**src/rtl/jtcps1_snd_romarb.sv**
```systemverilog
// Sound ROM arbiter: the Z80 program ROM and the OKI ADPCM ROM share one SDRAM
// read slot. Round-robin grant, a single outstanding SDRAM read, and a registered
// byte return with a per-client ok.
// Build option JTCPS1_ROMARB_CACHE_EN: each client keeps the whole 16-bit word, so
// the odd/even neighbour byte hits without another SDRAM access.
module jtcps1_snd_romarb #(
  parameter logic [21:0] ADPCM_OFFSET = 22'h08_0000
) (
  input  logic        clk,
  input  logic        rst_n,
  input  logic        z80_cs,
  input  logic [15:0] z80_addr,
  output logic [7:0]  z80_data,
  output logic        z80_ok,
  input  logic        adpcm_cs,
  input  logic [17:0] adpcm_addr,
  output logic [7:0]  adpcm_data,
  output logic        adpcm_ok,
  output logic [21:0] sdram_addr,
  output logic        sdram_cs,
  input  logic [15:0] sdram_data,
  input  logic        sdram_ok
);
`ifdef JTCPS1_ROMARB_CACHE_EN
  localparam int TL = 1;   // tag ignores addr[0]: word granularity
  localparam int DW = 16;
`else
  localparam int TL = 0;   // tag is the full byte address
  localparam int DW = 8;
`endif

  typedef enum logic { ST_IDLE, ST_WAIT } state_t;
  localparam logic CL_Z80 = 1'b0;
  localparam logic CL_ADPCM = 1'b1;

  state_t        state_q, state_d;
  logic          sdram_cs_q, sdram_cs_d;
  logic [21:0]   sdram_addr_q, sdram_addr_d;
  logic          last_q, last_d;     // client granted most recently
  logic          gnt_q, gnt_d;       // client owning the read in flight
  logic [17:TL]  lat_q, lat_d;       // address latched at grant
  logic [15:TL]  ztag_q, ztag_d;
  logic [17:TL]  atag_q, atag_d;
  logic [DW-1:0] zbuf_q, zbuf_d, abuf_q, abuf_d;
  logic          zvld_q, zvld_d, avld_q, avld_d;
  logic          zok_q, zok_d, aok_q, aok_d;
  logic [7:0]    zdat_q, zdat_d, adat_q, adat_d;

  logic [DW-1:0] ret;
  logic [7:0]    zbyte, abyte;
  logic          zhit, ahit, zmiss, amiss, pick;

`ifdef JTCPS1_ROMARB_CACHE_EN
  assign ret   = sdram_data;
  assign zbyte = z80_addr[0]   ? zbuf_q[15:8] : zbuf_q[7:0];
  assign abyte = adpcm_addr[0] ? abuf_q[15:8] : abuf_q[7:0];
`else
  assign ret   = lat_q[0] ? sdram_data[15:8] : sdram_data[7:0];
  assign zbyte = zbuf_q;
  assign abyte = abuf_q;
`endif

  assign zhit  = z80_cs   & zvld_q & (ztag_q == z80_addr[15:TL]);
  assign ahit  = adpcm_cs & avld_q & (atag_q == adpcm_addr[17:TL]);
  assign zmiss = z80_cs   & ~(zvld_q & (ztag_q == z80_addr[15:TL]));
  assign amiss = adpcm_cs & ~(avld_q & (atag_q == adpcm_addr[17:TL]));
  // on a tie the client that was not served last wins
  assign pick  = (zmiss & amiss) ? ~last_q : amiss;

  assign z80_data   = zdat_q;
  assign z80_ok     = zok_q;
  assign adpcm_data = adat_q;
  assign adpcm_ok   = aok_q;
  assign sdram_addr = sdram_addr_q;
  assign sdram_cs   = sdram_cs_q;

  // arbitration FSM, tag/data store and registered ok/data outputs
  always_comb begin
    state_d      = state_q;
    sdram_cs_d   = sdram_cs_q;
    sdram_addr_d = sdram_addr_q;
    last_d       = last_q;
    gnt_d        = gnt_q;
    lat_d        = lat_q;
    ztag_d       = ztag_q;
    atag_d       = atag_q;
    zbuf_d       = zbuf_q;
    abuf_d       = abuf_q;
    zvld_d       = zvld_q;
    avld_d       = avld_q;
    zok_d        = zhit;
    aok_d        = ahit;
    zdat_d       = zhit ? zbyte : zdat_q;
    adat_d       = ahit ? abyte : adat_q;
    case (state_q)
      ST_IDLE: begin
        if (zmiss | amiss) begin
          gnt_d      = pick;
          last_d     = pick;
          sdram_cs_d = 1'b1;
          state_d    = ST_WAIT;
          if (pick == CL_ADPCM) begin
            sdram_addr_d = ADPCM_OFFSET + {5'd0, adpcm_addr[17:1]};
            lat_d        = adpcm_addr[17:TL];
            avld_d       = 1'b0;
          end else begin
            sdram_addr_d = {7'd0, z80_addr[15:1]};
            lat_d        = {2'b00, z80_addr[15:TL]};
            zvld_d       = 1'b0;
          end
        end
      end
      ST_WAIT: begin
        // completes under the latched tag even if the client moved on
        if (sdram_ok) begin
          sdram_cs_d = 1'b0;
          state_d    = ST_IDLE;
          if (gnt_q == CL_ADPCM) begin
            atag_d = lat_q;
            abuf_d = ret;
            avld_d = 1'b1;
          end else begin
            ztag_d = lat_q[15:TL];
            zbuf_d = ret;
            zvld_d = 1'b1;
          end
        end
      end
      default: state_d = ST_IDLE;
    endcase
  end

  // state registers with synchronous active-low reset
  always_ff @(posedge clk) begin
    if (!rst_n) begin
      state_q      <= ST_IDLE;
      sdram_cs_q   <= 1'b0;
      sdram_addr_q <= '0;
      last_q       <= CL_ADPCM;
      gnt_q        <= CL_Z80;
      lat_q        <= '0;
      ztag_q       <= '0;
      atag_q       <= '0;
      zbuf_q       <= '0;
      abuf_q       <= '0;
      zvld_q       <= 1'b0;
      avld_q       <= 1'b0;
      zok_q        <= 1'b0;
      aok_q        <= 1'b0;
      zdat_q       <= '0;
      adat_q       <= '0;
    end else begin
      state_q      <= state_d;
      sdram_cs_q   <= sdram_cs_d;
      sdram_addr_q <= sdram_addr_d;
      last_q       <= last_d;
      gnt_q        <= gnt_d;
      lat_q        <= lat_d;
      ztag_q       <= ztag_d;
      atag_q       <= atag_d;
      zbuf_q       <= zbuf_d;
      abuf_q       <= abuf_d;
      zvld_q       <= zvld_d;
      avld_q       <= avld_d;
      zok_q        <= zok_d;
      aok_q        <= aok_d;
      zdat_q       <= zdat_d;
      adat_q       <= adat_d;
    end
  end
endmodule

```
**config.mk**
```make
export PLATFORM = ihp-sg13g2
export DESIGN_NAME = jtcps1_snd_romarb
export DESIGN_NICKNAME = d
export VERILOG_FILES = /design/src/rtl/jtcps1_snd_romarb.sv
export SDC_FILE = /design/constraint.sdc
export NUM_CORES = 1
export LEC_CHECK = 0
export ABC_AREA = 1
export BUFFER_PORTS_ARGS = -buffer_cell sg13g2_buf_2
export CAP_MARGIN = 20
export CORE_ASPECT_RATIO = 1.2
export CORE_MARGIN = 35
export CORE_UTILIZATION = 50
export DETAILED_ROUTE_END_ITERATION = 8
export PLACE_DENSITY = 0.76
export SLEW_MARGIN = 20
export SYNTH_ARGS = -nofsm -noshare
export SYNTH_HDL_FRONTEND = slang
export SYNTH_SLANG_ARGS = --single-unit
```
**constraint.sdc**
```tcl
create_clock -name clk -period 1.22 [get_ports clk]
set_input_delay 0.183 -clock clk [delete_from_list [all_inputs] [get_ports clk]]
set_output_delay 0.183 -clock clk [all_outputs]
set_load 0.005 [all_outputs]
```
**ihp-sg13g2_excerpts/config.mk**
```make
# Excerpt of ihp-sg13g2/config.mk
# A value set with ?= is a default, which the design's own settings replace.
export DONT_USE_CELLS += \
sg13g2_lgcp_1 \
sg13g2_sighold \
sg13g2_slgcp_1 \
sg13g2_dfrbp_2
export IO_PLACER_V ?= Metal2
export IO_PLACER_H ?= Metal3
export CORE_MARGIN ?= 17.5
export PLACE_DENSITY ?= 0.65
export MIN_ROUTING_LAYER    ?= Metal2
export MAX_ROUTING_LAYER    ?= Metal5
```
**ihp-sg13g2_excerpts/tech.lef**
```lef
# Excerpt of ihp-sg13g2/lef/sg13g2_tech.lef
LAYER Metal2
  TYPE ROUTING ;
  DIRECTION VERTICAL ;
  PITCH 0.48 ;
  WIDTH 0.20 ;
END Metal2
LAYER Metal3
  TYPE ROUTING ;
  DIRECTION HORIZONTAL ;
  PITCH 0.42 ;
  WIDTH 0.20 ;
END Metal3
LAYER Metal4
  TYPE ROUTING ;
  DIRECTION VERTICAL ;
  PITCH 0.48 ;
  WIDTH 0.20 ;
END Metal4
LAYER Metal5
  TYPE ROUTING ;
  DIRECTION HORIZONTAL ;
  PITCH 0.42 ;
  WIDTH 0.20 ;
END Metal5
# Excerpt of ihp-sg13g2/lef/sg13g2_stdcell.lef
SITE CoreSite
  CLASS CORE ;
  SIZE 0.48 BY 3.78 ;
END CoreSite
```
**ihp-sg13g2_excerpts/setRC.tcl**
```tcl
# Excerpt of ihp-sg13g2/setRC.tcl
# Resistance in kohm and capacitance in pF, per um of wire. Final timing uses extracted values instead.
set_layer_rc -layer Metal2 -resistance 2.53519E-03 -capacitance 1.69121E-04
set_layer_rc -layer Metal3 -resistance 1.54329E-03 -capacitance 1.82832E-04
set_layer_rc -layer Metal4 -resistance 6.31424E-04 -capacitance 1.66454E-04
set_layer_rc -layer Metal5 -resistance 6.84051E-04 -capacitance 8.57431E-05
set_wire_rc -signal -resistance 2.07259E-03 -capacitance 1.73072E-04
set_wire_rc -clock -resistance 2.48603E-03 -capacitance 1.44812E-04
```
**ihp-sg13g2_excerpts/cells.lib**
```liberty
/* An excerpt, not the whole library; the values are those that the flow read. It holds, for a
   selection of cell families, the type with the most instances after synthesis (run 1). Some cells
   of the worst setup path after layout (run 1) are included. Delay tables are given for some arcs
   of that path. Of an arc's conditions, only those that set its delay on the path are kept. Further
   tables are examples, with their first few index points only. Other cells, attributes and tables
   are omitted. */
/* ihp-sg13g2/lib/sg13g2_stdcell_typ_1p20V_25C.lib */
library (sg13g2_stdcell_typ_1p20V_25C) {
  delay_model : table_lookup;
  capacitive_load_unit (1,pf);
  leakage_power_unit : "1pW";
  time_unit : "1ns";
  voltage_unit : "1V";
  nom_temperature : 25;
  nom_voltage : 1.2;
  operating_conditions (sg13g2_stdcell_typ_1p20V_25C) {
    process : 1;
    temperature : 25;
    voltage : 1.2;
  }
  power_lut_template (POWER_7x7ds1) {
    variable_1 : input_transition_time;
    variable_2 : total_output_net_capacitance;
  }
  lu_table_template (TIMING_DELAY_7x7ds1) {
    variable_1 : input_net_transition;
    variable_2 : total_output_net_capacitance;
  }
  power_lut_template (passive_POWER_7x1ds1) {
    variable_1 : input_transition_time;
  }
  cell (sg13g2_a21oi_1) {
    area : 9.072;
    cell_leakage_power : 114.477;
    pin (Y) {
      direction : "output";
      function : "!((A1*A2)+B1)";
      internal_power () {
        related_pin : "B1";
        rise_power (POWER_7x7ds1) {
          index_1 ("0.0186, 0.0966");
          index_2 ("0.001, 0.0234, 0.039");
          values ( \
            "0.00220478, 0.00264468, 0.0026041", \
            "0.00214634, 0.00240001, 0.00244723" \
          );
        }
      }
    }
    pin (A1) {
      direction : "input";
      capacitance : 0.00301392;
    }
    pin (A2) {
      direction : "input";
      capacitance : 0.00304949;
    }
    pin (B1) {
      direction : "input";
      capacitance : 0.00287829;
    }
  }
  cell (sg13g2_dfrbpq_1) {
    area : 48.9888;
    cell_leakage_power : 510.516;
    pin (Q) {
      direction : "output";
      function : "IQ";
    }
    pin (CLK) {
      direction : "input";
      capacitance : 0.00276968;
      internal_power () {
        rise_power (passive_POWER_7x1ds1) {
          index_1 ("0.0186, 0.0966, 0.174");
          values ( \
            "0.0110468, 0.0106605, 0.0106869" \
          );
        }
      }
    }
    pin (D) {
      direction : "input";
      capacitance : 0.00141962;
    }
    pin (RESET_B) {
      direction : "input";
      capacitance : 0.00508666;
    }
    ff (IQ,IQN) {
      clear : "RESET_B'";
      clocked_on : "CLK";
      next_state : "D";
    }
  }
  cell (sg13g2_inv_8) {
    area : 18.144;
    pin (Y) {
      direction : "output";
      function : "!(A)";
      timing () {
        related_pin : "A";
        timing_sense : negative_unate;
        timing_type : combinational;
        cell_fall (TIMING_DELAY_7x7ds1) {
          index_1 ("0.0186, 0.0966, 0.174, 0.3294, 0.6408, 1.263, 2.5074");
          index_2 ("0.001, 0.1872, 0.312, 0.5184, 0.864, 1.44, 2.4");
          values ( \
            "0.0159371, 0.0723144, 0.107146, 0.164706, 0.26106, 0.421597, 0.689141", \
            "0.0310848, 0.117886, 0.155919, 0.214725, 0.311194, 0.471667, 0.73927", \
            "0.0387197, 0.151832, 0.196554, 0.260868, 0.359994, 0.520693, 0.788143", \
            "0.0482215, 0.202612, 0.260273, 0.338249, 0.449549, 0.617043, 0.885419", \
            "0.0610033, 0.277622, 0.355669, 0.458757, 0.597622, 0.791836, 1.07819", \
            "0.0778976, 0.381385, 0.493128, 0.634615, 0.822966, 1.07065, 1.41234", \
            "0.0993741, 0.516814, 0.678424, 0.88408, 1.14375, 1.48657, 1.93235" \
          );
        }
      }
    }
    pin (A) {
      direction : "input";
      capacitance : 0.0224507;
    }
  }
  cell (sg13g2_o21ai_1) {
    area : 9.072;
    cell_leakage_power : 126.64;
    pin (Y) {
      direction : "output";
      function : "!((A1+A2)*B1)";
      timing () {
        related_pin : "B1";
        timing_sense : negative_unate;
        timing_type : combinational;
        when : "(!A1 * A2)";
        cell_fall (TIMING_DELAY_7x7ds1) {
          index_1 ("0.0186, 0.0966, 0.174, 0.3294, 0.6408, 1.263, 2.5074");
          index_2 ("0.001, 0.0234, 0.039, 0.0648, 0.108, 0.18, 0.3");
          values ( \
            "0.0305325, 0.125421, 0.189685, 0.295857, 0.473533, 0.769475, 1.2627", \
            "0.0513187, 0.164905, 0.230136, 0.336448, 0.514298, 0.81075, 1.30396", \
            "0.0623565, 0.198658, 0.268314, 0.376429, 0.554242, 0.850408, 1.34397", \
            "0.0764785, 0.250706, 0.332275, 0.450627, 0.633447, 0.929889, 1.42266", \
            "0.0946925, 0.325776, 0.429484, 0.57201, 0.778373, 1.08925, 1.58432", \
            "0.116567, 0.429012, 0.565673, 0.750947, 1.00547, 1.36629, 1.89842", \
            "0.139551, 0.558188, 0.747135, 0.995308, 1.33004, 1.78661, 2.42144" \
          );
        }
      }
    }
    pin (A1) {
      direction : "input";
      capacitance : 0.00337155;
    }
    pin (A2) {
      direction : "input";
      capacitance : 0.0033406;
    }
    pin (B1) {
      direction : "input";
      capacitance : 0.00320963;
    }
  }
}
```
* Word level (Yosys, flattened, before mapping)
Index checks and enable logic that the tools add are counted.
** Word-level totals
- Bits of input ports :: 55
- Register bits :: 114
- Output and inout bits :: 41
** Cells by class
- Muxes and demuxes :: 20
- $add $sub $neg :: 1
- Bitwise logic cells :: 15
- Equal/unequal tests :: 8
- Reduce and logical (&&, ||, !) cells :: 6
** Operators with widths (count)
- $add A20 B17 Y21 const A :: 1
- $mux W21 :: 1
- $eq A18 B18 Y1 :: 1
- $mux W18 :: 1
- $eq A16 B16 Y1 :: 1
- $mux W1 :: 13
- $ne A2 B2 Y1 const B :: 5
- $and A1 B1 Y1 :: 9
- $mux W8 :: 1
- $pmux W1 S2 :: 4
- $reduce_and A4 Y1 :: 2
- $reduce_and A3 Y1 :: 2
- $not A1 Y1 :: 5
- $reduce_and A2 Y1 :: 2
- $ne A2 B1 Y1 const B :: 1
- $or A1 B1 Y1 :: 1

* Logic depth before layout (Yosys ltp)
Gate-level depths: netlist (run 1).
- Depth in word-level cells :: 9
- Depth in mapped cells :: 15
- Depth with buffers taken out :: 14

* Worst setup path after synthesis (run 1)
No wires, ideal clock.
- Path kind :: register -> register
- Start point :: register ztag_q[1] (netlist name)
- End point :: register lat_q[6] (netlist name)
- Period minus slack after synthesis :: 1.144 ns
- Data required time :: 1.097 ns
- Arrival time :: 1.021 ns
- Path buffers :: 1
- Stages on the path, launching flop included :: 15
- Slack :: 0.076 ns
- Cell sequence :: dfrbpq_1 inv_4 nand2_1 nand2_1 nor2_1 nand2_2 nor2_2 nand3_1 nand2_1 nand2_2 nand2_2 inv_8 buf_16 o21ai_1 a21oi_1
** On the way
- Word-level cells in the longest chain between the ends :: 7
- Elaborated cells on any way between the ends :: 9
** Ends and longest elaborated chain
- from (decl) :: line 42 : logic [15:TL] ztag_q, ztag_d;
- from (signal assigned) :: line 159 : ztag_q <= ztag_d;
- $eq A16 B16 Y1 * :: line 65 : assign zmiss = z80_cs & ~(zvld_q & (ztag_q == z80_addr[15:TL]));
- $and A1 B1 Y1 * :: line 65
- $not A1 Y1 * :: line 65
- $and A1 B1 Y1 * :: line 65
- $and A1 B1 Y1 :: line 68 : assign pick = (zmiss & amiss) ? ~last_q : amiss;
- $mux W1 :: line 68
- $mux W18 :: line 102 : if (pick == CL_ADPCM) begin
- to (signal assigned) :: line 158 : lat_q <= lat_d;
- to (decl) :: line 41 : logic [17:TL] lat_q, lat_d;
Mark *: on every way between the ends. The rest lies on a longest branch, timed or not.
A chain may end at the register's enable or synchronous reset.

* Worst setup path in the final report (run 1)
- Start point :: register atag_q[1] (netlist name)
- End point :: register lat_q[6] (netlist name)
** On the way
- Word-level cells in the longest chain between the ends :: 7
- Elaborated cells on any way between the ends :: 9
** Ends and longest elaborated chain
- from (decl) :: line 43 : logic [17:TL] atag_q, atag_d;
- from (signal assigned) :: line 160 : atag_q <= atag_d;
- $eq A18 B18 Y1 * :: line 66 : assign amiss = adpcm_cs & ~(avld_q & (atag_q == adpcm_addr[17:TL]));
- $and A1 B1 Y1 * :: line 66
- $not A1 Y1 * :: line 66
- $and A1 B1 Y1 * :: line 66
- $and A1 B1 Y1 :: line 68
- $mux W1 :: line 68
- $mux W18 :: line 102
Marked as above.

* The excerpt's cells in the synthesized netlist (run 1)
** Cells by type
- a21oi_1 :: count 93, area of all instances 843.7 µm²
- dfrbpq_1 :: count 92, area of all instances 4507.0 µm²
- o21ai_1 :: count 84, area of all instances 762.0 µm²
- inv_8 :: count 2, area of all instances 36.3 µm²
- types not in the excerpt (29) :: count 360, area of all instances 3122.4 µm²
- all cells :: count 631, area of all instances 9271.4 µm²

* Worst setup path after layout (run 1), arc by arc
With extracted wires. A load is pins plus wire; the timer also models wire resistance, so a delay can differ from the table's value at that load.
** Launch
- Path kind :: register -> register
- Clock arrival at the launching flip-flop :: 0.2971 ns
** Arcs
- dfrbpq_2 :: arc CLK -> Q, edges rise -> rise, wire delay to the input 0.0000 ns, input slew 0.0280 ns, output load 0.0254 pF, cell delay 0.2100 ns, arrival at the output 0.5071 ns
- inv_4 :: arc A -> Y, edges rise -> fall, wire delay to the input 0.0006 ns, input slew 0.0632 ns, output load 0.0208 pF, cell delay 0.0406 ns, arrival at the output 0.5482 ns
- nand2_2 :: arc A -> Y, edges fall -> rise, wire delay to the input 0.0005 ns, input slew 0.0285 ns, output load 0.0108 pF, cell delay 0.0376 ns, arrival at the output 0.5863 ns
- o21ai_1 :: arc B1 -> Y, edges rise -> fall, wire delay to the input 0.0001 ns, input slew 0.0365 ns, output load 0.0094 pF, cell delay 0.0723 ns, arrival at the output 0.6588 ns
- nor2_2 :: arc B -> Y, edges fall -> rise, wire delay to the input 0.0001 ns, input slew 0.0726 ns, output load 0.0157 pF, cell delay 0.0960 ns, arrival at the output 0.7548 ns
- nand2_2 :: arc B -> Y, edges rise -> fall, wire delay to the input 0.0001 ns, input slew 0.0866 ns, output load 0.0078 pF, cell delay 0.0707 ns, arrival at the output 0.8256 ns
- nor2b_2 :: arc A -> Y, edges fall -> rise, wire delay to the input 0.0001 ns, input slew 0.0426 ns, output load 0.0056 pF, cell delay 0.0511 ns, arrival at the output 0.8768 ns
- nand3_1 :: arc B -> Y, edges rise -> fall, wire delay to the input 0.0001 ns, input slew 0.0442 ns, output load 0.0074 pF, cell delay 0.1010 ns, arrival at the output 0.9778 ns
- nand2_2 :: arc A -> Y, edges fall -> rise, wire delay to the input 0.0001 ns, input slew 0.0898 ns, output load 0.0174 pF, cell delay 0.0688 ns, arrival at the output 1.0467 ns
- nand2_2 :: arc A -> Y, edges rise -> fall, wire delay to the input 0.0004 ns, input slew 0.0557 ns, output load 0.0157 pF, cell delay 0.0731 ns, arrival at the output 1.1202 ns
- nand2_2 :: arc A -> Y, edges fall -> rise, wire delay to the input 0.0003 ns, input slew 0.0620 ns, output load 0.0153 pF, cell delay 0.0556 ns, arrival at the output 1.1762 ns
- buf_8 :: arc A -> X, edges rise -> rise, wire delay to the input 0.0002 ns, input slew 0.0525 ns, output load 0.0611 pF, cell delay 0.0954 ns, arrival at the output 1.2717 ns
- inv_8 :: arc A -> Y, edges rise -> fall, wire delay to the input 0.0012 ns, input slew 0.0433 ns, output load 0.0446 pF, cell delay 0.0360 ns, arrival at the output 1.3088 ns
- buf_8 :: arc A -> X, edges fall -> fall, wire delay to the input 0.0004 ns, input slew 0.0264 ns, output load 0.0120 pF, cell delay 0.0706 ns, arrival at the output 1.3798 ns
- o21ai_1 :: arc A2 -> Y, edges fall -> rise, wire delay to the input 0.0001 ns, input slew 0.0204 ns, output load 0.0073 pF, cell delay 0.1038 ns, arrival at the output 1.4838 ns
- a21oi_1 :: arc B1 -> Y, edges rise -> fall, wire delay to the input 0.0001 ns, input slew 0.1089 ns, output load 0.0033 pF, cell delay 0.0542 ns, arrival at the output 1.5381 ns
** End of the path
- Arrival time :: 1.5381 ns
- Data required time :: 1.3951 ns
- Slack :: -0.1430 ns

==> results by group, run 1 <==
Critical path
  • Critical-path cell list: inv_4 -> nand2_2 -> o21ai_1 -> nor2_2 -> nand2_2 -> nor2b_2 -> nand3_1 -> nand2_2 -> nand2_2 -> nand2_2 -> buf_8 -> inv_8 -> buf_8 -> o21ai_1 -> a21oi_1
  • Crit path max fanout: 6
  • Cell mode on critical path: nand2_2
  • Crit. End Element: register
  • Critical path class: reg -> reg
  • Worst EP required: about 1.4 ns
  • Setup crit start kind: register
  • Slowest cell on crit path: dfrbpq_2
  • Reg2reg start: atag_q[1]$_SDFFE_PN0P_
  • Max incr delay on CP: 0.21 ns
  • RR Endpoint: lat_q[6]$_SDFFE_PN0P_
  • Worst R2R Setup Slack: -0.14 ns
  • Cells on worst reg2reg path: 15
  • CP arrival: 1.54 ns

Global route
  • GRT Total Usage: under 10%
  • Largest net degree at the start of global routing: 17
  • Metal4 GRT Util: 0.7724%
  • Busiest grt layer: Metal2
  • GR Layer Usage Metal3: 10.91%
  • Antenna violations before repair: 0
  • Vias in the first global route: about 5300
  • Overflow after GRT: 0
  • First-pass GRT wire length: 35.95 mm
  • Metal2 Use GR: between 10% and 20%

Synthesis
  • Mean Syn Cell Area: 14.69 um^2
  • Synthesized flop and latch total: 92
  • Simple-gate share of the synthesized area: roughly 17%
  • Largest family of logic cells by synthesized area: compound AO/OA/AOI/OAI gates
  • Syn Std Cell Area: 0.009272 mm^2
  • Synth area leader: dfrbpq_1
  • XOR/XNOR Fraction of Synth Area: 2.348%
  • Synth top area cells: dfrbpq_1 49%, a21oi_1 9.1%, o21ai_1 8.2%, inv_1 4.4%, nor2_1 4.2%
  • Post-synthesis mux area share: 1.566%
  • Yosys cell types: 33
  • Area fraction of the dominant cell type after synthesis: between 40% and 50%
  • Post-Syn Instances: 631
  • Synth Flop Type: dfrbpq_1
  • YS warnings: 1
  • Compound-gate portion of the synthesized area: 18.73%
  • Sequential area share after synthesis: approximately half

Placed design
  • DP Area: 0.01161 mm^2
  • Port Buf Inserts: 91
  • Placed insts: approximately 940
  • GP Congestion: ~0.55
  • DP HPWL: about 19 mm

Timing
  • Max Slew Vio Count: 0
  • Final Hold Fails: 0
  • Relative slew slack: 91.52%
  • Setup violators final: 40
  • Setup ws final: -0.1430 ns
  • Sum Neg Setup Slack: -3.091 ns
  • Least-Margin Pin Slew: 0.2125 ns
  • Max Fclk: approximately 730 MHz
  • Min cycle time layout: about 1.4 ns
  • Period utilization: 111.7%
  • RSZ-0062 raised after global routing: true
  • Clock skew: 0.006221 ns
  • Max-fanout violation count: 1

Worst hold path
  • Endpoint, Worst Hold: z80_ok$_SDFF_PN0_
  • Path category of the worst min-delay check: in -> reg
  • WHS Path Cells: 3
  • Hold_sp: z80_cs

Route
  • Routed len/inst: 24.45 um
  • Final ANT Viol Nets: 0
  • Metal3 wire length: 9.605 mm
  • Metal2 wire length: between 10 and 15 mm
  • DRC Markers: 0
  • DR WL Metal4: 1.891 mm
  • Via-per-instance ratio: between 5 and 6
  • First-pass DRT Iterations: 4
  • Starting DRC count in detailed routing: 459
  • Via Count: around 5300
  • Total wire length: 23.96 mm

Final layout
  • Fin cells: 980
  • Share of layout cells above drive strength 1: between 20% and 30%
  • Post-layout util: 72.88%
  • Area Overhead vs Synth: 39.82%
  • Nets@finish: about 1000
  • Antenna cells: 0
  • Fin area: 0.01296 mm^2

Clock tree
  • Clock root buffer: buf_8
  • Num CTS Buffers: 17
  • H-tree depth: 4
  • Clock sink total: 92
  • TritonCTS clock tree: done
  • Clock Pin Slew Worst Setup and Hold Paths: 0.03 ns
  • Clock Latency Late Sink: 0.30 ns
  • Maximum clock path buffer count: 2

Power
  • P_leak: 392.2 nW
  • Power Total: 8.110 mW
  • PD cells: around 630 mW/mm^2
  • Max VDD drop: around 0.012 V

Floorplan
  • Io pins: 96
  • Std cell rows: 38
  • Die Wd: 194.3 um
  • Die ar.: 0.04259 mm^2
  • N_taps: 0
  • Initial core utilization: 52.12%
  • Vert. Die Dim: 219.2 um
  • Core ar.: 0.01779 mm^2

Status
  • Failing checks: fanout limit, setup timing
  • Status: complete, but fails checks

Run
  • Max cap viols: 0
==> sequential cells by signal (all words and copies together), names as in the netlist, 2 cells and up <==
| name | cells |
|---|---|
| sdram_addr | 2 |
| z80_data | 8 |
| ztag_q | 16 |
| lat_q | 17 |
| zbuf_q | 8 |
| abuf_q | 8 |
| adpcm_data | 8 |
| atag_q | 18 |
==> area by class of cell <==
type	count	area, um^2
clock inverters	4	21.77
flip-flops and latches	92	4529
inverters	89	546.1
repair buffers	287	2560
tie cells	96	696.7
multi-input cells	395	3861
fillers	815	4824
clock buffers	17	749.3
==> critical path: cells and delay by family (launching register included) <==
| kind | cells | cell delay, ns |
|---|---|---|
| AOI/OAI and AO/OA | 3 | 0.22 |
| buffers and inverters | 4 | 0.25 |
| DFF | 1 | 0.21 |
| and+or+nand+nor | 8 | 0.56 |
==> layout by cell type, fill, tap and decap left out, drive strengths merged, types with 10 or more instances in the layout <==
master,count
a21oi,95
nor2,57
nand2,73
dfrbpq,92
nor3,10
tiehi,92
inv,93
o21ai,84
nand3,17
nor2b,10
buf,304
xnor2,10
==> layer usage <==
| layer | vias to the layer above | share of wire, % |
|---|---|---|
| Metal1 | 2716 | - |
| Metal2 | 2361 | 52 |
| Metal3 | 247 | 40 |
| Metal4 | 4 | 7.9 |
| Metal5 | - | 0.10 |
==> metrics by stage <==
stage	hold WS [ns]	setup WS [ns]
2_1_floorplan	0.2675	0.07589
3_3_place_gp	0.2741	-0.1450
3_5_place_dp	0.2774	-0.2448
4_1_cts	0.06378	-0.07537
5_1_grt	0.07245	-0.2617
6_report	0.08567	-0.1430
==> cells in the mapped netlist (3+ instances only) <==
library cell,number
nor2b_1,8
a21oi_1,93
nand2_2,21
nand2_1,52
o21ai_1,84
nand3_1,17
nor4_1,3
xor2_1,5
inv_1,75
nor2_1,54
nand4_1,6
buf_1,43
buf_8,6
nand2b_1,7
a221oi_1,4
nor3_1,8
mux2_1,8
inv_2,10
a22oi_1,4
dfrbpq_1,92
xnor2_1,10
nor2_2,3
==> what timing repair did <==
item	in CTS	in global routing
endpoints found under the setup margin	39	43
hold buffers	0	0
endpoints found under the hold margin	0	0
setup buffers	30	3
pin swaps	18	11
resized for setup	52	19
==> worst max-delay path by stage <==
stage	start	endpoint	slack [ns]
CTS	atag_q[1]$_SDFFE_PN0P_	lat_q[11]$_SDFFE_PN0P_	-0.08
detailed placement	adpcm_addr[8]	lat_q[2]$_SDFFE_PN0P_	-0.24
floorplan	ztag_q[1]$_SDFFE_PN0P_	lat_q[6]$_SDFFE_PN0P_	0.08
global route	ztag_q[1]$_SDFFE_PN0P_	lat_q[3]$_SDFFE_PN0P_	-0.26
finish	atag_q[1]$_SDFFE_PN0P_	lat_q[6]$_SDFFE_PN0P_	-0.14
global placement	adpcm_addr[8]	sdram_addr[16]$_SDFFE_PN0P_	-0.14
==> power breakdown <==
part	internal [mW]	switching (mW)
sequential	4.26	0.0847
clock	1.97	0.920
combinational	0.390	0.481
==> cells by family (layout without fill, tap and decap cells) <==
logic type             count (synthesis)  in the layout
AO/OA/AOI/OAI                        187            187
buffers and inverters                142            397
XOR/XNOR                              15             15
flip-flops                            92             92
other                                  2             96
multiplexers                           8              8
AND/OR/NAND/NOR                      185            185
Power figures use the tool's default switching activity.
==> run 2, diff against run 1 <==
--- a/config.mk
+++ b/config.mk
@@ -11,8 +11,11 @@
 export CORE_ASPECT_RATIO = 1.2
 export CORE_MARGIN = 35
 export CORE_UTILIZATION = 50
+export CTS_CLUSTER_DIAMETER = 150
 export DETAILED_ROUTE_END_ITERATION = 8
+export MAX_ROUTING_LAYER = Metal4
 export PLACE_DENSITY = 0.76
+export REMOVE_ABC_BUFFERS = 1
 export SLEW_MARGIN = 20
 export SYNTH_ARGS = -nofsm -noshare
 export SYNTH_HDL_FRONTEND = slang
==> run 2 against run 1 <==
  * Clock skew fell by 0.0028 ns
  * Highest routed layer is now Metal4
  * The flow still finishes with violations (fanout limit, setup timing)
  * Die area did not move
  * Critical path type unchanged
  * Power fell by 0.68%
==> results by group, run 2 (synthesis results as in run 1) <==
Status
  • Status: complete, but fails checks (unchanged)
  • Failing checks: fanout limit, setup timing (unchanged)

Run
  • Max cap viols: 0 (unchanged)

Floorplan
  • Std cell rows: 38 (unchanged)
  • N_taps: 0 (unchanged)
  • Initial core utilization: 52.12% (unchanged)
  • Core ar.: 0.01779 mm^2 (unchanged)
  • Io pins: 96 (unchanged)
  • Die Wd: 194.3 um (unchanged)
  • Die ar.: 0.04259 mm^2 (unchanged)
  • Vert. Die Dim: 219.2 um (unchanged)

Timing
  • Max Slew Vio Count: 0 (unchanged)
  • Max Fclk: 709.2 MHz (was 733.7 MHz)
  • Least-Margin Pin Slew: 0.2600 ns (was 0.2125 ns)
  • Relative slew slack: 89.63% (was 91.52%)
  • Sum Neg Setup Slack: -4.889 ns (was -3.091 ns)
  • Period utilization: 115.6% (was 111.7%)
  • Setup ws final: -0.1901 ns (was -0.1430 ns)
  • Setup violators final: 40 (unchanged)
  • Min cycle time layout: 1.410 ns (was 1.363 ns)
  • Max-fanout violation count: 1 (unchanged)
  • Final Hold Fails: 0 (unchanged)
  • RSZ-0062 raised after global routing: true (unchanged)
  • Clock skew: 0.003421 ns (was 0.006221 ns)

Critical path
  • Setup crit start kind: register (unchanged)
  • Worst setup startpoint: atag_q[13]$_SDFFE_PN0P_ (was atag_q[1]$_SDFFE_PN0P_)
  • Slowest cell on crit path: dfrbpq_2 (unchanged)
  • Worst R2R Setup Slack: -0.19 ns (was -0.14 ns)
  • Worst Setup EP: adpcm_data[0]$_SDFFE_PN0P_ (was lat_q[6]$_SDFFE_PN0P_)
  • Reg2reg start: atag_q[13]$_SDFFE_PN0P_ (was atag_q[1]$_SDFFE_PN0P_)
  • Worst EP required: 1.38 ns (was 1.40 ns)
  • Crit. End Element: register (unchanged)
  • CP arrival: 1.57 ns (was 1.54 ns)
  • Critical-path cell list: xnor2_1 -> nand3_1 -> nor2_1 -> nand3_1 -> nor2b_2 -> buf_2 -> nand2_2 -> buf_8 -> nor2_2 -> a21oi_2 -> nor2_1 (was inv_4 -> nand2_2 -> o21ai_1 -> nor2_2 -> nand2_2 -> nor2b_2 -> nand3_1 -> nand2_2 -> nand2_2 -> nand2_2 -> buf_8 -> inv_8 -> buf_8 -> o21ai_1 -> a21oi_1)
  • Crit path max fanout: 8 (was 6)
  • Critical path class: reg -> reg (unchanged)
  • Cells on worst reg2reg path: 11 (was 15)
  • Max incr delay on CP: 0.19 ns (was 0.21 ns)
  • RR Endpoint: adpcm_data[0]$_SDFFE_PN0P_ (was lat_q[6]$_SDFFE_PN0P_)

Clock tree
  • Clock Pin Slew Worst Setup and Hold Paths: 0.03 ns (about the same)
  • Clock Latency Late Sink: 0.29 ns (was 0.30 ns)
  • Maximum clock path buffer count: 2 (unchanged)
  • TritonCTS clock tree: done (unchanged)
  • Clock root buffer: buf_8 (unchanged)
  • # hold bufs at CTS: 0 (unchanged)
  • Num CTS Buffers: 17 (unchanged)
  • Clock sink total: 92 (unchanged)
  • H-tree depth: 4 (unchanged)

Route
  • Metal3 wire length: 10.06 mm (was 9.605 mm)
  • DRC Markers: 0 (unchanged)
  • Via-per-instance ratio: 5.557 (was 5.437)
  • Via Count: 5340 (was 5328)
  • DR WL Metal4: 1.567 mm (was 1.891 mm)
  • Metal2 wire length: 13.24 mm (was 12.44 mm)
  • Final ANT Viol Nets: 0 (unchanged)
  • Total wire length: 24.87 mm (was 23.96 mm)
  • Starting DRC count in detailed routing: 379 (was 459)
  • First-pass DRT Iterations: 5 (was 4)
  • Routed len/inst: 25.87 um (was 24.45 um)

Final layout
  • Area of the multi-input gates: 0.003827 mm^2 (was 0.003861 mm^2)
  • Share of layout cells above drive strength 1: 23.73% (was 23.88%)
  • Number of flip-flops in the largest register: 18 (unchanged)
  • Fillers: 848 (was 815)
  • Nets@finish: 1014 (was 1033)
  • Area Overhead vs Synth: 37.44% (was 39.82%)
  • Most frequent cells in the layout: 143 x buf_1, 105 x buf_2, 92 x tiehi (was 168 x buf_1, 100 x buf_2, 92 x tiehi)
  • Reg with most FFs: atag_q (unchanged)
  • Register Area: 0.004521 mm^2 (was 0.004529 mm^2)
  • Antenna cells: 0 (unchanged)
  • Most common cell after layout, fill and taps aside: buf_1 (unchanged)
  • Largest regs: atag_q: 18 flops, lat_q: 17 flops, ztag_q: 16 flops (unchanged)

Placed design
  • DP HPWL: 19.70 mm (was 19.25 mm)
  • GP Congestion: 0.6817 (was 0.5462)
  • Port Buf Inserts: 91 (unchanged)

Global route
  • Antenna violations before repair: 0 (unchanged)
  • GRT Total Usage: 10.65% (was 7.548%)
  • Overflow after GRT: 0 (unchanged)
  • Largest net degree at the start of global routing: 17 (unchanged)
  • Vias in the first global route: 5220 (was 5251)
  • First-pass GRT wire length: 37.02 mm (was 35.95 mm)

Power
  • P_leak: 398.0 nW (was 392.2 nW)
  • PD cells: 632.1 mW/mm^2 (was 625.6 mW/mm^2)
  • Power Total: 8.055 mW (was 8.110 mW)
  • Max VDD drop: 0.01257 V (was 0.01163 V)

Worst hold path
  • Path category of the worst min-delay check: in -> reg (unchanged)
## run 2: cell types whose count changed in the layout (fill, tap and decap cells not counted), sizes merged
cell and change:
buf -19
## run 2: area by class of cell
| type | instances | share of cell area (%) |
|---|---|---|
| sequential | 92 | 35.48 |
| multi-input combinational | 395 | 30.03 |
| timing repair buffer | 268 | 18.68 |
| clock buffer | 17 | 5.881 |
| tie | 96 | 5.468 |
| inverter | 89 | 4.286 |
| clock inverter | 4 | 0.1709 |
## run 2: what timing repair did
action,CTS,global route
gates cloned,0,0
pin swaps,22,20
resized for setup,37,32
setup buffers,11,3
setup endpoints to repair,40,42
## run 2: worst max-delay path: cells and delay by family, from the launching register on
family / cells / cell delay (ns)
and+or+nand+nor: 7 / 0.66
xor gates and xnor gates: 1 / 0.16
AOI/OAI and AO/OA: 1 / 0.05
buffers and inverters: 2 / 0.22
DFF: 1 / 0.19
## run 2: how the worst min path moves through the flow
stage / start / end / slack, ns / depth (start not counted)
2_1_floorplan: zbuf_q[0]$_SDFFE_PN0P_ / zbuf_q[0]$_SDFFE_PN0P_ / 0.27 / 2
3_3_place_gp: z80_data[5]$_SDFFE_PN0P_ / z80_data[5]$_SDFFE_PN0P_ / 0.27 / 2
3_5_place_dp: z80_data[7]$_SDFFE_PN0P_ / z80_data[7]$_SDFFE_PN0P_ / 0.28 / 2
4_1_cts: z80_cs / z80_ok$_SDFF_PN0_ / 0.07 / 3
5_1_grt: rst_n / z80_data[0]$_SDFFE_PN0P_ / 0.08 / 3
6_report: rst_n / z80_data[0]$_SDFFE_PN0P_ / 0.09 / 3
## run 2: where the power goes
part	switching, mW	internal, mW	total, mW
Combinational	0.464	0.353	0.817
Sequential	0.0872	4.26	4.35
Clock	0.917	1.97	2.89
Total	1.47	6.59	8.05
## run 2: routing by layer
metal	vias to the layer above	share of wire, %	track usage, %
Metal5	-	0	-
Metal4	0	6.3	0.3862
Metal3	209	40	11.52
Metal2	2457	53	19.83
Metal1	2674	-	-
## run 2: through the flow
stage	hold slack (ns)	std cells	util [%]	instance area [um^2]	setup slack, ns
6_report	0.09367	961	71.63	12740	-0.1901
5_1_grt	0.08021	961	71.63	12740	-0.3235
4_1_cts	0.07226	959	70.74	12580	-0.1418
3_5_place_dp	0.2793	929	64.92	11550	-0.2292
3_3_place_gp	0.2730	928	64.88	11540	-0.1837
2_1_floorplan	0.2662	672	-	9417	-0.4976
==> run 3, diff against run 2 <==
--- a/config.mk
+++ b/config.mk
@@ -7,14 +7,12 @@
 export LEC_CHECK = 0
 export ABC_AREA = 1
 export BUFFER_PORTS_ARGS = -buffer_cell sg13g2_buf_2
-export CAP_MARGIN = 20
 export CORE_ASPECT_RATIO = 1.2
 export CORE_MARGIN = 35
-export CORE_UTILIZATION = 50
+export CORE_UTILIZATION = 51
 export CTS_CLUSTER_DIAMETER = 150
 export DETAILED_ROUTE_END_ITERATION = 8
-export MAX_ROUTING_LAYER = Metal4
-export PLACE_DENSITY = 0.76
+export PLACE_DENSITY = 0.78
 export REMOVE_ABC_BUFFERS = 1
 export SLEW_MARGIN = 20
 export SYNTH_ARGS = -nofsm -noshare
==> run 3 against run 2 <==
  * The flow still finishes with violations (fanout limit, setup timing)
  * Non-clock buffer count rose by 4
  * Maximum frequency down 3.3%
  * Sequential share of layout area decreased by 0.31 points
  * Sequential cell count is the same
  * Critical endpoint is now lat_q[7]$_SDFFE_PN0P_
==> results by group, run 3 (synthesis results as in run 1) <==
Clock tree
  • # hold bufs at CTS: 0 (unchanged)
  • Clock root buffer: buf_8 (unchanged)
  • Maximum clock path buffer count: 2 (unchanged)
  • H-tree depth: 4 (unchanged)
  • Clock sink total: 92 (unchanged)
  • Clock Pin Slew Worst Setup and Hold Paths: 0.03 ns (about the same)
  • Clock Latency Late Sink: 0.30 ns (was 0.29 ns)
  • TritonCTS clock tree: done (unchanged)
  • Num CTS Buffers: 17 (unchanged)

Power
  • Sw frac: 18.33% (was 18.24%)
  • Power Total: 8.094 mW (was 8.055 mW)
  • P_leak: 393.9 nW (was 398.0 nW)
  • Sequential power share: 53.7% (was 54.0%)
  • PD cells: 627.4 mW/mm^2 (was 632.1 mW/mm^2)
  • Max VDD drop: 0.02221 V (was 0.01257 V)
  • Comb power frac: 10.7% (was 10.1%)
  • Clk pwr share: 35.6% (was 35.9%)
  • Switch Pwr: 1.484 mW (was 1.469 mW)
  • Internal power: 6.610 mW (was 6.586 mW)

Final layout
  • Most common cell after layout, fill and taps aside: buf_1 (unchanged)
  • Post-layout util: 73.09% (was 71.63%)
  • Share of layout cells above drive strength 1: 27.36% (was 23.73%)
  • Antenna cells: 0 (unchanged)
  • Most frequent cells in the layout: 145 x buf_1, 112 x buf_2, 92 x tiehi (was 143 x buf_1, 105 x buf_2, 92 x tiehi)
  • Nets@finish: 1018 (was 1014)
  • Reg with most FFs: atag_q (unchanged)
  • Largest regs: atag_q: 18 flops, lat_q: 17 flops, ztag_q: 16 flops (unchanged)
  • Number of flip-flops in the largest register: 18 (unchanged)
  • Area Overhead vs Synth: 39.14% (was 37.44%)

Timing
  • Setup ws final: -0.2377 ns (was -0.1901 ns)
  • Period utilization: 119.5% (was 115.6%)
  • Max-fanout violation count: 1 (unchanged)
  • Min cycle time layout: 1.458 ns (was 1.410 ns)
  • Relative slew slack: 92.02% (was 89.63%)
  • Clock skew: 0.01463 ns (was 0.003421 ns)
  • Least-Margin Pin Slew: 0.2001 ns (was 0.2600 ns)
  • Max Slew Vio Count: 0 (unchanged)
  • Max Fclk: 686.0 MHz (was 709.2 MHz)
  • Setup violators final: 40 (unchanged)
  • Final Hold Fails: 0 (unchanged)
  • RSZ-0062 raised after global routing: true (unchanged)

Global route
  • GRT Total Usage: 7.659% (was 10.65%)
  • Overflow after GRT: 0 (unchanged)
  • Vias in the first global route: 5316 (was 5220)
  • Antenna violations before repair: 0 (unchanged)
  • Largest net degree at the start of global routing: 17 (unchanged)
  • First-pass GRT wire length: 36.62 mm (was 37.02 mm)

Route
  • Metal2 wire length: 12.79 mm (was 13.24 mm)
  • Routed len/inst: 25.29 um (was 25.87 um)
  • DRC Markers: 0 (unchanged)
  • First-pass DRT Iterations: 4 (was 5)
  • Total wire length: 24.40 mm (was 24.87 mm)
  • DR WL Metal4: 1.667 mm (was 1.567 mm)
  • Metal3 wire length: 9.944 mm (was 10.06 mm)
  • Starting DRC count in detailed routing: 369 (was 379)
  • Final ANT Viol Nets: 0 (unchanged)
  • Via-per-instance ratio: 5.460 (was 5.557)
  • Via Count: 5269 (was 5340)

Critical path
  • Critical path class: reg -> reg (unchanged)
  • Worst EP required: 1.39 ns (was 1.38 ns)
  • Crit. End Element: register (unchanged)
  • CP arrival: 1.63 ns (was 1.57 ns)
  • Crit path max fanout: 7 (was 8)
  • Setup crit start kind: register (unchanged)

Placed design
  • DP HPWL: 19.62 mm (was 19.70 mm)
  • Port Buf Inserts: 91 (unchanged)
  • GP Congestion: 0.5525 (was 0.6817)

Floorplan
  • N_taps: 0 (unchanged)
  • Core ar.: 0.01765 mm^2 (was 0.01779 mm^2)
  • Vert. Die Dim: 217.7 um (was 219.2 um)
  • Std cell rows: 38 (unchanged)
  • Initial core utilization: 52.53% (was 52.12%)
  • Die ar.: 0.04203 mm^2 (was 0.04259 mm^2)
  • Die Wd: 193.1 um (was 194.3 um)
  • Io pins: 96 (unchanged)

Run
  • Max cap viols: 0 (unchanged)

Status
  • Failing checks: fanout limit, setup timing (unchanged)
  • Status: complete, but fails checks (unchanged)

Worst hold path
  • Path category of the worst min-delay check: in -> reg (unchanged)
run 3: cell types whose count changed in the layout (fill, tap and decap cells not counted), moves of 3 or more:
cell      before  now
nand2_1       48   37
nand2_2       25   36
dfrbpq_1      84   75
dfrbpq_2       8   17
buf_2        105  112
nor2_1        41   34
nor2_2        16   23
buf_4          9    3
nor2b_1        8    5
nor2b_2        2    5
run 3: path summary, 6_finish.rpt:
| kind | end | slack (ns) | from | cells past startpoint |
|---|---|---|---|---|
| worst min register to register | z80_data[3]$_SDFFE_PN0P_ | 0.29 | z80_data[3]$_SDFFE_PN0P_ | 2 |
| worst max register to register | lat_q[7]$_SDFFE_PN0P_ | -0.24 | ztag_q[5]$_SDFFE_PN0P_ | 11 |
| worst min-delay path | lat_q[11]$_SDFFE_PN0P_ | 0.08 | adpcm_addr[11] | 3 |
| worst max-delay path | lat_q[7]$_SDFFE_PN0P_ | -0.24 | ztag_q[5]$_SDFFE_PN0P_ | 11 |
run 3: timing repair:
action                     4_1_cts  5_1_grt
setup endpoints to repair       40       44
pin swaps                       16       34
resized for setup               36       63
setup buffers                   12       10
cloned                           0        0
run 3: area by class of cell:
class	instances	area, um^2
fillers	768	4750
flip-flops and latches	92	4538
multi-input cells	395	3930
repair buffers	272	2417
clock buffers	17	749.3
tie cells	96	696.7
inverters	89	547.9
clock inverters	4	21.77
run 3: metrics by stage:
stage	cell area, um^2	setup slack (ns)	hold WS, ns	TNS (ns)	cells
final	12900	-0.2377	0.08429	-7.004	965
after global routing	12900	-0.3418	0.06481	-10.09	965
after CTS	12620	-0.1299	0.06651	-3.796	961
after detailed placement	11560	-0.2563	0.2785	-6.770	929
after global placement	11560	-0.1863	0.2743	-4.836	929
after floorplan	9417	-0.4976	0.2662	-19.34	672
run 3: metal layers:
metal / share of wire [%] / track usage (%)
Metal5: 0 / 0
Metal2: 52 / 19.71
Metal3: 41 / 11.23
Metal4: 6.8 / 0.5214
run 3: worst max-delay path, cell delays in order (launching register included):
cell and delay (ns):
dfrbpq_2 0.19, xnor2_1 0.16, nand3_1 0.20, nor2_2 0.08, nand3_1 0.14, nand2_1 0.08
nand2_2 0.06, nand2_2 0.11, inv_8 0.06, buf_2 0.08, o21ai_1 0.12, a21oi_2 0.05
run 3: power by group through the flow:
| stage | sequential [mW] | clock, mW | combinational, mW |
|---|---|---|---|
| CTS | 4.34 | 2.93 | 0.804 |
| detailed placement | 4.37 | 0 | 0.759 |
| floorplan | 4.35 | 0 | 0.354 |
| global placement | 4.37 | 0 | 0.732 |
| global route | 4.35 | 3.03 | 0.953 |
| finish | 4.34 | 2.88 | 0.867 |
